==> src/rtl/seq_checker_fifo.sv <==
// Shift-register FIFO: entry 0 is the head, so the output is a flop.
// Accepts a push in the same cycle as a pop even when full.
module sync_fifo #(
    parameter int W     = 20,
    parameter int DEPTH = 8
) (
    input  logic         clk,
    input  logic         rst_n,
    input  logic         push,
    input  logic [W-1:0] din,
    input  logic         pop,
    output logic [W-1:0] dout,
    output logic         full,
    output logic         empty
);

    localparam int AW = (DEPTH > 1) ? $clog2(DEPTH) : 1;
    localparam logic [AW:0] DEPTH_C = (AW+1)'(DEPTH);

    logic [W-1:0] mem_q [DEPTH];
    logic [AW:0]  cnt_q;
    logic [AW:0]  cnt_m;
    logic [AW-1:0] wr_idx;
    logic         do_pop;
    logic         do_push;

    assign empty   = (cnt_q == '0);
    assign full    = (cnt_q == DEPTH_C);
    assign do_pop  = pop && !empty;
    assign do_push = push && (!full || do_pop);
    assign cnt_m   = do_pop ? cnt_q - 1'b1 : cnt_q;
    assign wr_idx  = cnt_m[AW-1:0];
    assign dout    = mem_q[0];

    always_ff @(posedge clk or negedge rst_n) begin
        if (!rst_n) begin
            for (int i = 0; i < DEPTH; i++) begin
                mem_q[i] <= '0;
            end
            cnt_q <= '0;
        end else begin
            if (do_pop) begin
                for (int i = 0; i < DEPTH - 1; i++) begin
                    mem_q[i] <= mem_q[i+1];
                end
            end
            if (do_push) begin
                mem_q[wr_idx] <= din;
            end
            unique case ({do_push, do_pop})
                2'b10:   cnt_q <= cnt_q + 1'b1;
                2'b01:   cnt_q <= cnt_q - 1'b1;
                default: cnt_q <= cnt_q;
            endcase
        end
    end

endmodule

==> config.mk <==
export PLATFORM = asap7
export DESIGN_NAME = sync_fifo
export DESIGN_NICKNAME = d
export VERILOG_FILES = /design/src/rtl/seq_checker_fifo.sv
export SDC_FILE = /design/constraint.sdc
export NUM_CORES = 1
export LEC_CHECK = 0
export BUFFER_PORTS_ARGS = -buffer_cell BUFx2_ASAP7_75t_R
export CAP_MARGIN = 20
export CORE_MARGIN = 0.5
export CORE_UTILIZATION = 55
export CORNER = TC
export DETAILED_ROUTE_END_ITERATION = 16
export PLACE_DENSITY = 0.85
export SYNTH_ARGS = -nofsm -noshare
export SYNTH_HDL_FRONTEND = slang
export SYNTH_SLANG_ARGS = --single-unit
==> constraint.sdc <==
# times in ps, capacitances in fF
create_clock -name clk -period 270 [get_ports clk]
set_clock_uncertainty 10 [all_clocks]
set_input_delay 40.5 -clock clk [delete_from_list [all_inputs] [get_ports clk]]
set_output_delay 40.5 -clock clk [all_outputs]
set_load 0.5 [all_outputs]
==> results.md, run 1 <==
Floorplanning:
- The count of standard-cell rows is 60.
- The floorplan step defined a die boundary enclosing 306.1 um2.
- The floorplan step set the die height to 17.50 um.
- The core outline area is 265.9 um2.
- The die extent in x is 17.50 um.
- The initial utilization of the core area, before any placement, comes to 56.29%.
- During I/O placement, the number of pins put on the boundary was 46.

Power:
- The leakage power is 150.5 nW.
- IR analysis of the VDD net gives a maximum drop of 10.49 mV.
- In this run the power density over the cells is 22080 mW/mm2.

Logic synthesis:
- The synthesized instance count is 924.
- For this run, the number of Yosys warnings is 1.
- After synthesis, the largest area contributor takes up 41.53% of total cell area.
- The post-synthesis average cell area is 0.1620 um2.
- Yosys attributes the largest share of cell area to DFFASRHQNx1, OA21x2, AO211x2.
- In this run, synthesis produced a sequential element count of 164.
- For this run, the register share of the synthesized area comes to 41.53%.
- Summing every instance area after synthesis gives 149.7 um2.
- The proportion of register bits with asynchronous set or reset after synthesis is 100.0%.
- In the synthesized netlist the dominant register cell turns out to be DFFASRHQNx1.
- The synthesized design spends more area on one cell type than any other, namely DFFASRHQNx1.
- In this run, distinct cell masters in the synthesized netlist total 31.

Global routing:
- Summed over all layers, the global routing overflow is 0.
- The first global-routing pass estimated 4727 um of wire.
- The all-layer global routing usage is 12.05%.
- The via count of the first global-routing pass came to 9001.
- The pin count of the biggest net entering global routing is 83.

Timing:
- The count of pins over their slew limit was 0.
- The worst-margin pin slew is 114.7 ps.
- The total count of hold-check failures in the final report is 0.
- The highest clock rate is 3164 MHz.
- Counting I/O delays and the setup requirement, the final critical path takes 316.0 ps.
- The worst pin sits at a relative slew slack of 64.14%.
- Setup repair after global routing could not meet its margin everywhere.
- Setup slack on the critical path of the routed design comes to -46.04 ps.
- The final number of setup-violating endpoints is 164.
- The ratio of final minimum period to clock period is 117.1%.

Critical path:
- The critical path startpoint category is a register.
- STA puts the critical path data required time at 220 ps.
- Of all nets on the critical path, the largest fanout is 3.
- The cell count of the worst reg-to-reg path is 8.
- STA classifies the critical path endpoint as an output port.
- Data on the critical path arrives at its endpoint at 266 ps.
- The critical path is of the reg -> out type.

Cells and area:
- Once layout is done, the placed cells without fillers occupy 179.8 um2.
- The area added between synthesis and finish is 20.09%.
- The repair_antennas step left the layout with diodes totalling 0.
- For this run, the number of standard cells in the final layout without fillers is 1335.
- The final layout net count is 1226.
- The fraction of layout cells with a size suffix above 1 is 51.03%.

Drt:
- The first detailed-routing pass took 4 iterations.
- Using the TritonRoute via totals, the vias-per-cell ratio works out to 7.558.
- The number of DRC violations after detailed routing is 0.
- For this block, the via count after detailed routing is 10090.
- In this run, the number of DRC markers left after iteration 0 of detailed routing was 179.
- The post-detailed-route count of antenna-violating nets is 0.
- After detailed routing, the average wire length per cell comes to 2.288 um.
- Summed over all layers, the routed wires come to 3055 um.

Placed design:
- The total placed cells including tap cells is 1169.
- After detailed placement, the total cell area comes to 158.2 um2.
- In this run the tool buffered the top-level ports with 45 buffer cells.
- At the end of routability-driven placement, the weighted congestion stood at 0.5381.
- Before CTS, the worst setup slack after placement is -15.71 ps.
- The wire-length estimate of the detail-placed layout is 1770 um.

Clocking:
- After clock tree synthesis, the clock-pin slew on the worst setup and hold paths is 18 ps.
- The clock network latency to the later pin of the worst-skew pair is 89 ps.
- The master cell of the clock root buffer is BUFx4.
- The maximum buffer depth of the clock tree is 2.
- The clock tree from TritonCTS is built.
- The H-tree was split into 4 levels.
- The number of buffers inserted during clock tree synthesis is 17.
- The clock sink count is 164.

Run status:
- The checks that failed: setup timing.
- The run finished, with violations left.

Hold path:
- The hold path depth is 4.
- The type of the tightest min-delay check is in -> reg.

Run:
- The tool flagged a number of max-cap violations equal to 0.
==> cells in the mapped netlist, types with 2 or more instances <==
library cell	n
AND3x1	26
OR2x2	2
AND4x1	5
AO21x2	40
NAND2x1	7
AOI211x1	60
OR3x1	4
BUFx3	15
AND2x2	2
AOI21x1	83
BUFx2	113
BUFx6f	4
OAI21x1	23
OA21x2	220
INVx1	26
AO211x2	60
OA211x2	4
OR4x1	4
AO21x1	41
DFFASRHQNx1	164
BUFx12f	11
==> cell families (layout without fill, tap and decap cells) <==
kind of cell	after synthesis	count (layout)	synth area share [%]
AO/OA/AOI/OAI	533	533	45.30
buffers and inverters	170	295	9.535
flip-flops	164	164	41.53
AND/OR/NAND/NOR	53	56	3.273
XOR/XNOR	3	3	0.3312
other	1	164	0.02922
==> final timing paths <==
check	from	to	slack [ps]
hold / removal	din[5]	mem_q[125]	5
setup / recovery	cnt_q[2]	full	-46
min in group asynchronous	rst_n	dout[5]	5
setup reg to reg	cnt_q[0]	mem_q[21]	-45
hold reg to reg	mem_q[64]	mem_q[84]	59
max in group asynchronous	rst_n	mem_q[35]	190
==> sequential cells by signal (all words and copies together) (netlist names) <==
name   count
cnt_q      4
dout      20
mem_q    140
==> cell type report <==
| class | count | area [um2] |
|---|---|---|
| well taps | 120 | 3.499 |
| clock inverters | 10 | 0.8894 |
| fillers | 1057 | 86.17 |
| flip-flops and latches | 164 | 62.17 |
| clock buffers | 22 | 4.068 |
| multi-input cells | 592 | 74.43 |
| repair buffers | 237 | 26.26 |
| inverters | 26 | 1.283 |
| tie cells | 164 | 7.173 |
==> report_power, final <==
group          internal, mW  switching, mW
clock                 0.324          0.280
sequential             1.27          0.255
combinational          1.05          0.790
total                  2.64           1.32
==> timing repair <==
item,4_1_cts,5_1_grt
pin swaps,34,48
endpoints found under the setup margin,163,164
setup buffers,31,7
gates resized for setup,117,25
hold endpoints to repair,186,3
gates cloned,34,5
hold buffers,59,2
==> critical path, cell delays in order (launching register included) <==
cell and delay, ps:
DFFASRHQNx1 73, BUFx6f 28, BUFx12f 17, AND3x4 27
AND2x4 19, BUFx6f 15
==> per-stage QoR <==
| step | util [%] | power (mW) | hold slack [ps] | setup TNS, ps |
|---|---|---|---|---|
| after global placement | 59.50 | 3.035 | 49.21 | -413.6 |
| after detailed placement | 59.50 | 3.078 | 49.81 | -748.2 |
| after floorplan | - | 2.931 | 9.337 | -152.5 |
| after global routing | 67.60 | 4.081 | 1.360 | -5447 |
| after CTS | 66.89 | 3.895 | 0.01105 | -3365 |
| final | 67.60 | 3.970 | 4.806 | -4669 |
==> layer usage <==
| layer | track usage, % | wire length, um | up-vias |
|---|---|---|---|
| M4 | 2.247 | 370 | 44 |
| M6 | 0 | 0 | 0 |
| M2 | 28.58 | 1002 | 5698 |
| M7 | 0 | 0 | - |
| M3 | 26.23 | 1653 | 635 |
| M1 | - | - | 3713 |
| M5 | 1.670 | 28 | 0 |
==> cell usage in the layout, fill, tap and decap left out, types with 6 or more instances in the layout <==
cell / netlist / layout
INVx4: 0 / 6
AOI21x1: 83 / 83
INVx1: 26 / 22
BUFx12f: 11 / 18
BUFx2: 113 / 105
BUFx3: 15 / 46
AND3x1: 26 / 24
DFFASRHQNx1: 164 / 164
BUFx10: 0 / 18
BUFx4f: 1 / 6
OA21x2: 220 / 220
TIEHIx1: 1 / 164
AO21x1: 41 / 40
BUFx6f: 4 / 61
AOI211x1: 60 / 60
OAI21x1: 23 / 23
AO21x2: 40 / 41
AO211x2: 60 / 60
(Power assumes the default switching activity.)
==> inputs of run 2 (changes only) <==
Settings changed: CORE_UTILIZATION 55 to 25, PLACE_DENSITY 0.85 to 0.51, SKIP_LAST_GASP set to 1.
==> results.md, run 2 (synthesis results as in run 1) <==
Drt:
- The number of detailed-route iterations in the first pass is 4 (unchanged).
- The total number of vias is 9738 (was 10090).
- The average routed wire per standard cell was 2.501 um (was 2.288 um).
- The number of DRC violations after detailed routing is 0 (unchanged).
- The post-detailed-route count of antenna-violating nets came to 0 (unchanged).
- The overall routed net length is 3392 um (was 3055 um).
- The average via count per standard cell is 7.181 (was 7.558).
- The detailed router's first-iteration violation count is 169 (was 179).

Power:
- The portion of total power attributed to sequential cells came to 35.5% (was 38.4%).
- The net switching power of the design was 1.353 mW (was 1.325 mW).
- The logic gate share of total power is 44.2% (was 46.4%).
- The power per cell area was 23450 mW/mm2 (was 22080 mW/mm2).
- The leakage power came to 155.9 nW (was 150.5 nW).
- The maximum resistive drop on vdd is 6.159 mV (was 10.49 mV).
- The switching share of total power was 31.57% (was 33.37%).
- The internal power component was 2.932 mW (was 2.645 mW).
- The clock network power share is 20.3% (was 15.2%).

Cells and area:
- The final layout net count is 1187 (was 1226).
- Leading cell types in the layout, fill and taps excluded: OA21x2, DFFASRHQNx1, TIEHIx1 (unchanged).
- The register ranked first by flip-flop count was mem_q (unchanged).
- The diode insertion count for antenna repair came to 0 (unchanged).
- The count of filler cells inserted in the layout came to 2600 (was 1057).
- The most frequent standard cell in the layout excluding fill and tap cells is OA21x2 (unchanged).
- The fraction of layout cells with a size suffix above 1 is 49.49% (was 51.03%).
- The count of placed standard cells in the final layout, fillers left out is 1356 (was 1335).
- The number of flip-flops in the largest register is 140 (unchanged).
- The area added between synthesis and finish is 22.06% (was 20.09%).

Clocking:
- The clock tree from TritonCTS is built (unchanged).
- The number of buffers inserted during clock tree synthesis was 17 (unchanged).
- The clock network latency to the later pin of the worst-skew pair was 81 ps (was 89 ps).
- The number of H-tree levels is 4 (unchanged).
- The clock-pin slew on the worst setup and hold paths is 13 ps (was 18 ps).
- The clock sink count came to 164 (unchanged).
- The master cell of the clock root buffer was BUFx8 (was BUFx4).
- The maximum buffer depth of the clock tree came to 2 (unchanged).

Floorplanning:
- The effective utilization at floorplan is 25.24% (was 56.29%).
- The die boundary height is 25.47 um (was 17.50 um).
- The count of standard-cell rows was 90 (was 60).
- The number of ports placed on the die boundary was 46 (unchanged).
- The die extent in x was 25.47 um (was 17.50 um).
- The core outline area is 593.1 um2 (was 265.9 um2).
- The area of the die is 648.7 um2 (was 306.1 um2).

Hold path:
- The type of the tightest min-delay check is in -> async (was in -> reg).

Critical path:
- The required time of the critical path is 318 ps (was 220 ps).
- The cell count of the worst reg-to-reg path is 8 (unchanged).
- The type of the worst setup path is reg -> reg (was reg -> out).
- The reg-to-reg critical path startpoint is cnt_q[0] (unchanged).
- The critical path startpoint category is a register (unchanged).
- The type of element capturing the critical path is a register (was output port).
- The setup slack of the most critical reg-to-reg path is -25 ps (was -45 ps).
- The maximum net fanout on the critical path came to 6 (was 3).
- The launch point of the worst path is cnt_q[0] (was cnt_q[2]).
- The reg-to-reg endpoint was mem_q[30] (was mem_q[21]).
- The critical path endpoint is mem_q[30] (was full).
- The arrival time at the worst endpoint was 344 ps (was 266 ps).

Timing:
- The summed negative setup slack over all endpoints is -2915 ps (was -4669 ps).
- The final number of setup-violating endpoints is 163 (was 164).
- The highest clock rate is 3384 MHz (was 3164 MHz).
- Setup repair after global routing missed its margin: yes (unchanged).
- The minimum clock period after layout came to 295.5 ps (was 316.0 ps).
- The worst-margin pin slew is 113.0 ps (was 114.7 ps).
- The headroom to the max-slew limit is 64.67% (was 64.14%).
- The total count of hold-check failures in the final report was 0 (unchanged).
- The worst setup slack after layout was -25.49 ps (was -46.04 ps).
- The count of pins over their slew limit is 0 (unchanged).
- The ratio of final minimum period to clock period is 109.4% (was 117.1%).

Global routing:
- The residual overflow from global routing is 0 (unchanged).
- The all-layer global routing usage is 6.362% (was 12.05%).
- The pin count of the biggest net entering global routing is 83 (unchanged).
- The via count of the first global-routing pass is 8938 (was 9001).
- The global-route wire length before repair came to 5155 um (was 4727 um).
- The M3 routing resource usage after global routing is 13.62% (was 26.23%).
- The most heavily used metal layer in global routing is M2 (unchanged).
- The M2 capacity usage during global routing is 14.86% (was 28.58%).
- The global-route M4 utilization is 1.111% (was 2.247%).

Placed design:
- The setup slack after placement is -14.61 ps (was -15.71 ps).
- The total placed cells including tap cells is 1242 (was 1169).
- The final RePlAce weighted congestion was 0.5404 (was 0.5381).
- The HPWL reported at the end of detailed placement is 2150 um (was 1770 um).
- The quantity of I/O buffers inserted on ports was 45 (unchanged).

Run status:
- Result of the run: finished, violations left (unchanged).
- Violated checks: setup timing (unchanged).

Run:
- The count of maximum capacitance violations is 0 (unchanged).
[run 2: changes by cell type in the layout (fill, tap and decap cells not counted), sizes merged]
cell	change
OR2	-3
INV	-7
BUF	-29
[run 2: repair_timing]
action	4_1_cts	5_1_grt
cloned	28	7
hold buffers	22	0
setup buffers	23	7
pin swaps	33	64
hold endpoints to repair	126	0
setup endpoints to repair	148	164
gates resized for setup	131	35
[run 2: layout make-up]
type | instances | area [um2] | share of cell area [%]
tap | 180 | 5.249 | 2.873
timing repair buffer | 201 | 25.49 | 13.95
clock buffer | 29 | 7.305 | 3.998
sequential | 164 | 62.17 | 34.02
tie | 164 | 7.173 | 3.926
inverter | 26 | 1.239 | 0.6783
clock inverter | 3 | 0.2770 | 0.1516
multi-input combinational | 589 | 73.82 | 40.40
[run 2: stage by stage]
step	util (%)	area [um2]	hold WS, ps	power (mW)
2_1_floorplan	-	156.9	9.337	2.931
3_3_place_gp	27.24	161.6	48.69	3.117
3_5_place_dp	27.24	161.6	48.62	3.138
4_1_cts	30.39	180.3	1.257	4.248
5_1_grt	30.81	182.7	2.620	4.438
6_report	30.81	182.7	2.700	4.285
[run 2: how the worst min path moves through the flow]
stage	cells past startpoint	startpoint	to
after floorplan	0	rst_n	cnt_q[0]
after global placement	1	rst_n	dout[8]
after detailed placement	1	rst_n	dout[8]
after CTS	3	din[2]	mem_q[22]
after global routing	3	din[2]	mem_q[22]
final	3	rst_n	mem_q[65]
[run 2: power by group through the flow]
stage	Sequential [mW]	Clock [mW]	Combinational (mW)
after global placement	1.54	0	1.58
final	1.52	0.870	1.89
after detailed placement	1.55	0	1.59
after floorplan	1.51	0	1.42
after CTS	1.53	0.877	1.84
after global routing	1.55	0.902	1.98
[run 2: worst max-delay path: stages (launching register included)]
cell and delay (ps):
DFFASRHQNx1 61, BUFx3 26, BUFx6f 21, XOR2x1 29
BUFx3 24, AND3x4 36, BUFx6f 28, AOI211x1 14
AO21x1 18
[run 2: routing by layer]
layer  part of all wire, %  wire length (um)
M7                       0                 0
M6                       0                 0
M5                     1.1                38
M4                     3.7               125
M3                      53              1809
M2                      42              1418
==> inputs of run 3 (changes only) <==
Settings changed: TNS_END_PERCENT set to 50.
==> results.md, run 3 (synthesis results as in run 1) <==
Floorplanning:
- The count of standard-cell rows is 90 (unchanged).
- The core outline area was 593.1 um2 (unchanged).
- The die boundary height came to 25.47 um (unchanged).
- The effective utilization at floorplan was 25.24% (unchanged).
- The number of ports placed on the die boundary is 46 (unchanged).
- The die extent in x is 25.47 um (unchanged).
- The area of the die is 648.7 um2 (unchanged).

Run status:
- Result of the run: finished, violations left (unchanged).
- Violated checks: setup timing (unchanged).

Critical path:
- The arrival time at the worst endpoint came to 244 ps (was 344 ps).
- The cell with the largest stage delay on the worst path is DFFASRHQNx1 (unchanged).
- The total stage count of the critical path is 5 (was 8).
- The cell with the most instances on the worst path is BUFx3.
- The required time of the critical path is 220 ps (was 318 ps).
- The launch point of the worst path is cnt_q[1] (was cnt_q[0]).
- The maximum net fanout on the critical path was 2 (was 6).
- The family with the most delay on the worst path is buffers and inverters (unchanged).
- The reg-to-reg critical path startpoint is cnt_q[0] (unchanged).
- The type of element capturing the critical path is an output port (was register).
- The cell count of the worst reg-to-reg path is 9 (was 8).
- The reg-to-reg endpoint is dout[13] (was mem_q[30]).
- The setup slack of the most critical reg-to-reg path is -23 ps (was -25 ps).
- The critical path endpoint is full (was mem_q[30]).
- The critical path startpoint category is a register (unchanged).
- Worst path cell trace: BUFx3 -> BUFx6f -> AND3x4 -> AND2x4 -> BUFx3 (was BUFx3 -> BUFx6f -> XOR2x1 -> BUFx3 -> AND3x4 -> BUFx6f -> AOI211x1 -> AO21x1).
- The type of the worst setup path is reg -> out (was reg -> reg).
- The highest cell delay on the worst timing path is 60 ps (was 61 ps).
- The count of buffering cells on the critical path with inverters included is 3 (was 4).

Timing:
- The highest clock rate is 3400 MHz (was 3384 MHz).
- The minimum clock period after layout is 294.2 ps (was 295.5 ps).
- The worst-margin pin slew is 112.9 ps (was 113.0 ps).
- The worst setup slack after layout was -24.15 ps (was -25.49 ps).
- The final number of setup-violating endpoints is 163 (unchanged).
- The ratio of final minimum period to clock period was 108.9% (was 109.4%).
- The count of pins over their slew limit is 0 (unchanged).
- Setup repair after global routing missed its margin: yes (unchanged).
- The headroom to the max-slew limit is 64.71% (was 64.67%).
- The total count of hold-check failures in the final report is 0 (unchanged).

Power:
- The switching share of total power is 31.61% (was 31.57%).
- The portion of total power attributed to sequential cells was 36.2% (was 35.5%).
- The logic gate share of total power is 43.1% (was 44.2%).
- The net switching power of the design is 1.329 mW (was 1.353 mW).
- The internal power component is 2.876 mW (was 2.932 mW).
- The maximum resistive drop on vdd is 5.964 mV (was 6.159 mV).
- The clock network power share is 20.7% (was 20.3%).
- The power per cell area is 23360 mW/mm2 (was 23450 mW/mm2).
- The leakage power is 150.0 nW (was 155.9 nW).
- The final total power is 4.205 mW (was 4.285 mW).

Placed design:
- The quantity of I/O buffers inserted on ports is 45 (unchanged).
- The final RePlAce weighted congestion is 0.5404 (unchanged).
- The HPWL reported at the end of detailed placement is 2150 um (unchanged).

Cells and area:
- The final layout net count is 1169 (was 1187).
- The most frequent standard cell in the layout excluding fill and tap cells was OA21x2 (unchanged).
- The number of flip-flops in the largest register was 140 (unchanged).
- The register ranked first by flip-flop count is mem_q (unchanged).
- The diode insertion count for antenna repair is 0 (unchanged).
- The share of the core filled with cells is 30.35% (was 30.81%).
- The count of filler cells inserted in the layout is 2615 (was 2600).
- The fraction of layout cells with a size suffix above 1 is 48.70% (was 49.49%).
- Leading cell types in the layout, fill and taps excluded: OA21x2, DFFASRHQNx1, TIEHIx1 (unchanged).
- The area added between synthesis and finish was 20.24% (was 22.06%).

Run:
- The count of maximum capacitance violations is 0 (unchanged).

Clocking:
- The clock tree from TritonCTS is built (unchanged).
- The number of buffers inserted during clock tree synthesis was 17 (unchanged).
- The number of H-tree levels is 4 (unchanged).
- The clock-pin slew on the worst setup and hold paths came to 13 ps (about the same).
- The clock network latency to the later pin of the worst-skew pair is 81 ps (about the same).
- The master cell of the clock root buffer is BUFx8 (unchanged).
- The clock sink count is 164 (unchanged).
- The maximum buffer depth of the clock tree is 2 (unchanged).

Drt:
- The number of detailed-route iterations in the first pass is 4 (unchanged).
- The detailed router's first-iteration violation count is 196 (was 169).
- The overall routed net length is 3261 um (was 3392 um).
- The number of DRC violations after detailed routing is 0 (unchanged).
- The average routed wire per standard cell is 2.437 um (was 2.501 um).
- The post-detailed-route count of antenna-violating nets came to 0 (unchanged).
- The total number of vias is 9538 (was 9738).
- The average via count per standard cell is 7.129 (was 7.181).

Global routing:
- The residual overflow from global routing is 0 (unchanged).
- The via count of the first global-routing pass is 8783 (was 8938).
- The pin count of the biggest net entering global routing came to 83 (unchanged).
- The global-route wire length before repair is 4864 um (was 5155 um).
- The all-layer global routing usage is 5.927% (was 6.362%).

Hold path:
- The type of the tightest min-delay check is in -> async (unchanged).
-- run 3: changes by cell type in the layout (fill, tap and decap cells not counted), sizes merged --
cell / before / now
BUF: 230 / 212
-- run 3: metrics by stage --
step                      cell area, um2  instances  setup TNS [ps]  hold slack, ps  worst slack, ps
final                              180.0       1338           -1946           2.667           -24.15
after global placement             161.6       1242          -624.8           48.69           -14.78
after floorplan                    156.9       1087          -152.5           9.337           -1.701
after CTS                          176.3       1324           -1589           1.257           -28.80
after detailed placement           161.6       1242          -669.2           48.62           -14.61
after global routing               180.0       1338           -3164           2.620           -31.94
-- run 3: worst reg2reg max path, delay by kind of cell (launching register included) --
family,cells,stage delay (ps)
flip-flops,1,59
AND/OR/NAND/NOR,1,28
AO/OA/AOI/OAI,2,61
buffers and inverters,6,114
-- run 3: final cells by class --
type	instances	area, um2	share of cell area, %
inverter	26	1.239	0.6885
clock inverter	3	0.2770	0.1539
tie	164	7.173	3.985
tap	180	5.249	2.916
timing repair buffer	183	22.76	12.64
clock buffer	29	7.305	4.058
multi-input combinational	589	73.82	41.01
sequential	164	62.17	34.54
-- run 3: per-layer routing --
| layer | share of wire (%) | track usage [%] | vias up | routed length [um] |
|---|---|---|---|---|
| M7 | 0 | 0 | - | 0 |
| M6 | 0 | 0 | 0 | 0 |
| M5 | 1.3 | 1.227 | 2 | 44 |
| M4 | 3.8 | 1.093 | 39 | 125 |
| M3 | 52 | 12.19 | 252 | 1702 |
| M2 | 43 | 14.30 | 5648 | 1389 |
| M1 | - | - | 3597 | - |
-- run 3: how the worst min path moves through the flow --
stage | end | slack [ps] | cells after the start
detailed placement | dout[8] | 49 | 1
floorplan | cnt_q[0] | 9 | 0
global route | mem_q[22] | 3 | 3
global placement | dout[8] | 49 | 1
finish | mem_q[65] | 3 | 3
CTS | mem_q[22] | 1 | 3
-- run 3: power by group through the flow --
stage / logic [mW] / registers, mW / clock network, mW
floorplan: 1.42 / 1.51 / 0
global placement: 1.58 / 1.54 / 0
detailed placement: 1.59 / 1.55 / 0
CTS: 1.73 / 1.53 / 0.877
global route: 1.91 / 1.55 / 0.901
finish: 1.81 / 1.52 / 0.869
-- run 3: what timing repair did --
item	CTS	global route
hold buffers	22	0
resized for setup	88	56
pin swaps	11	27
setup endpoints to repair	148	164
cloned	13	13
setup buffers	16	2
endpoints found under the hold margin	126	0
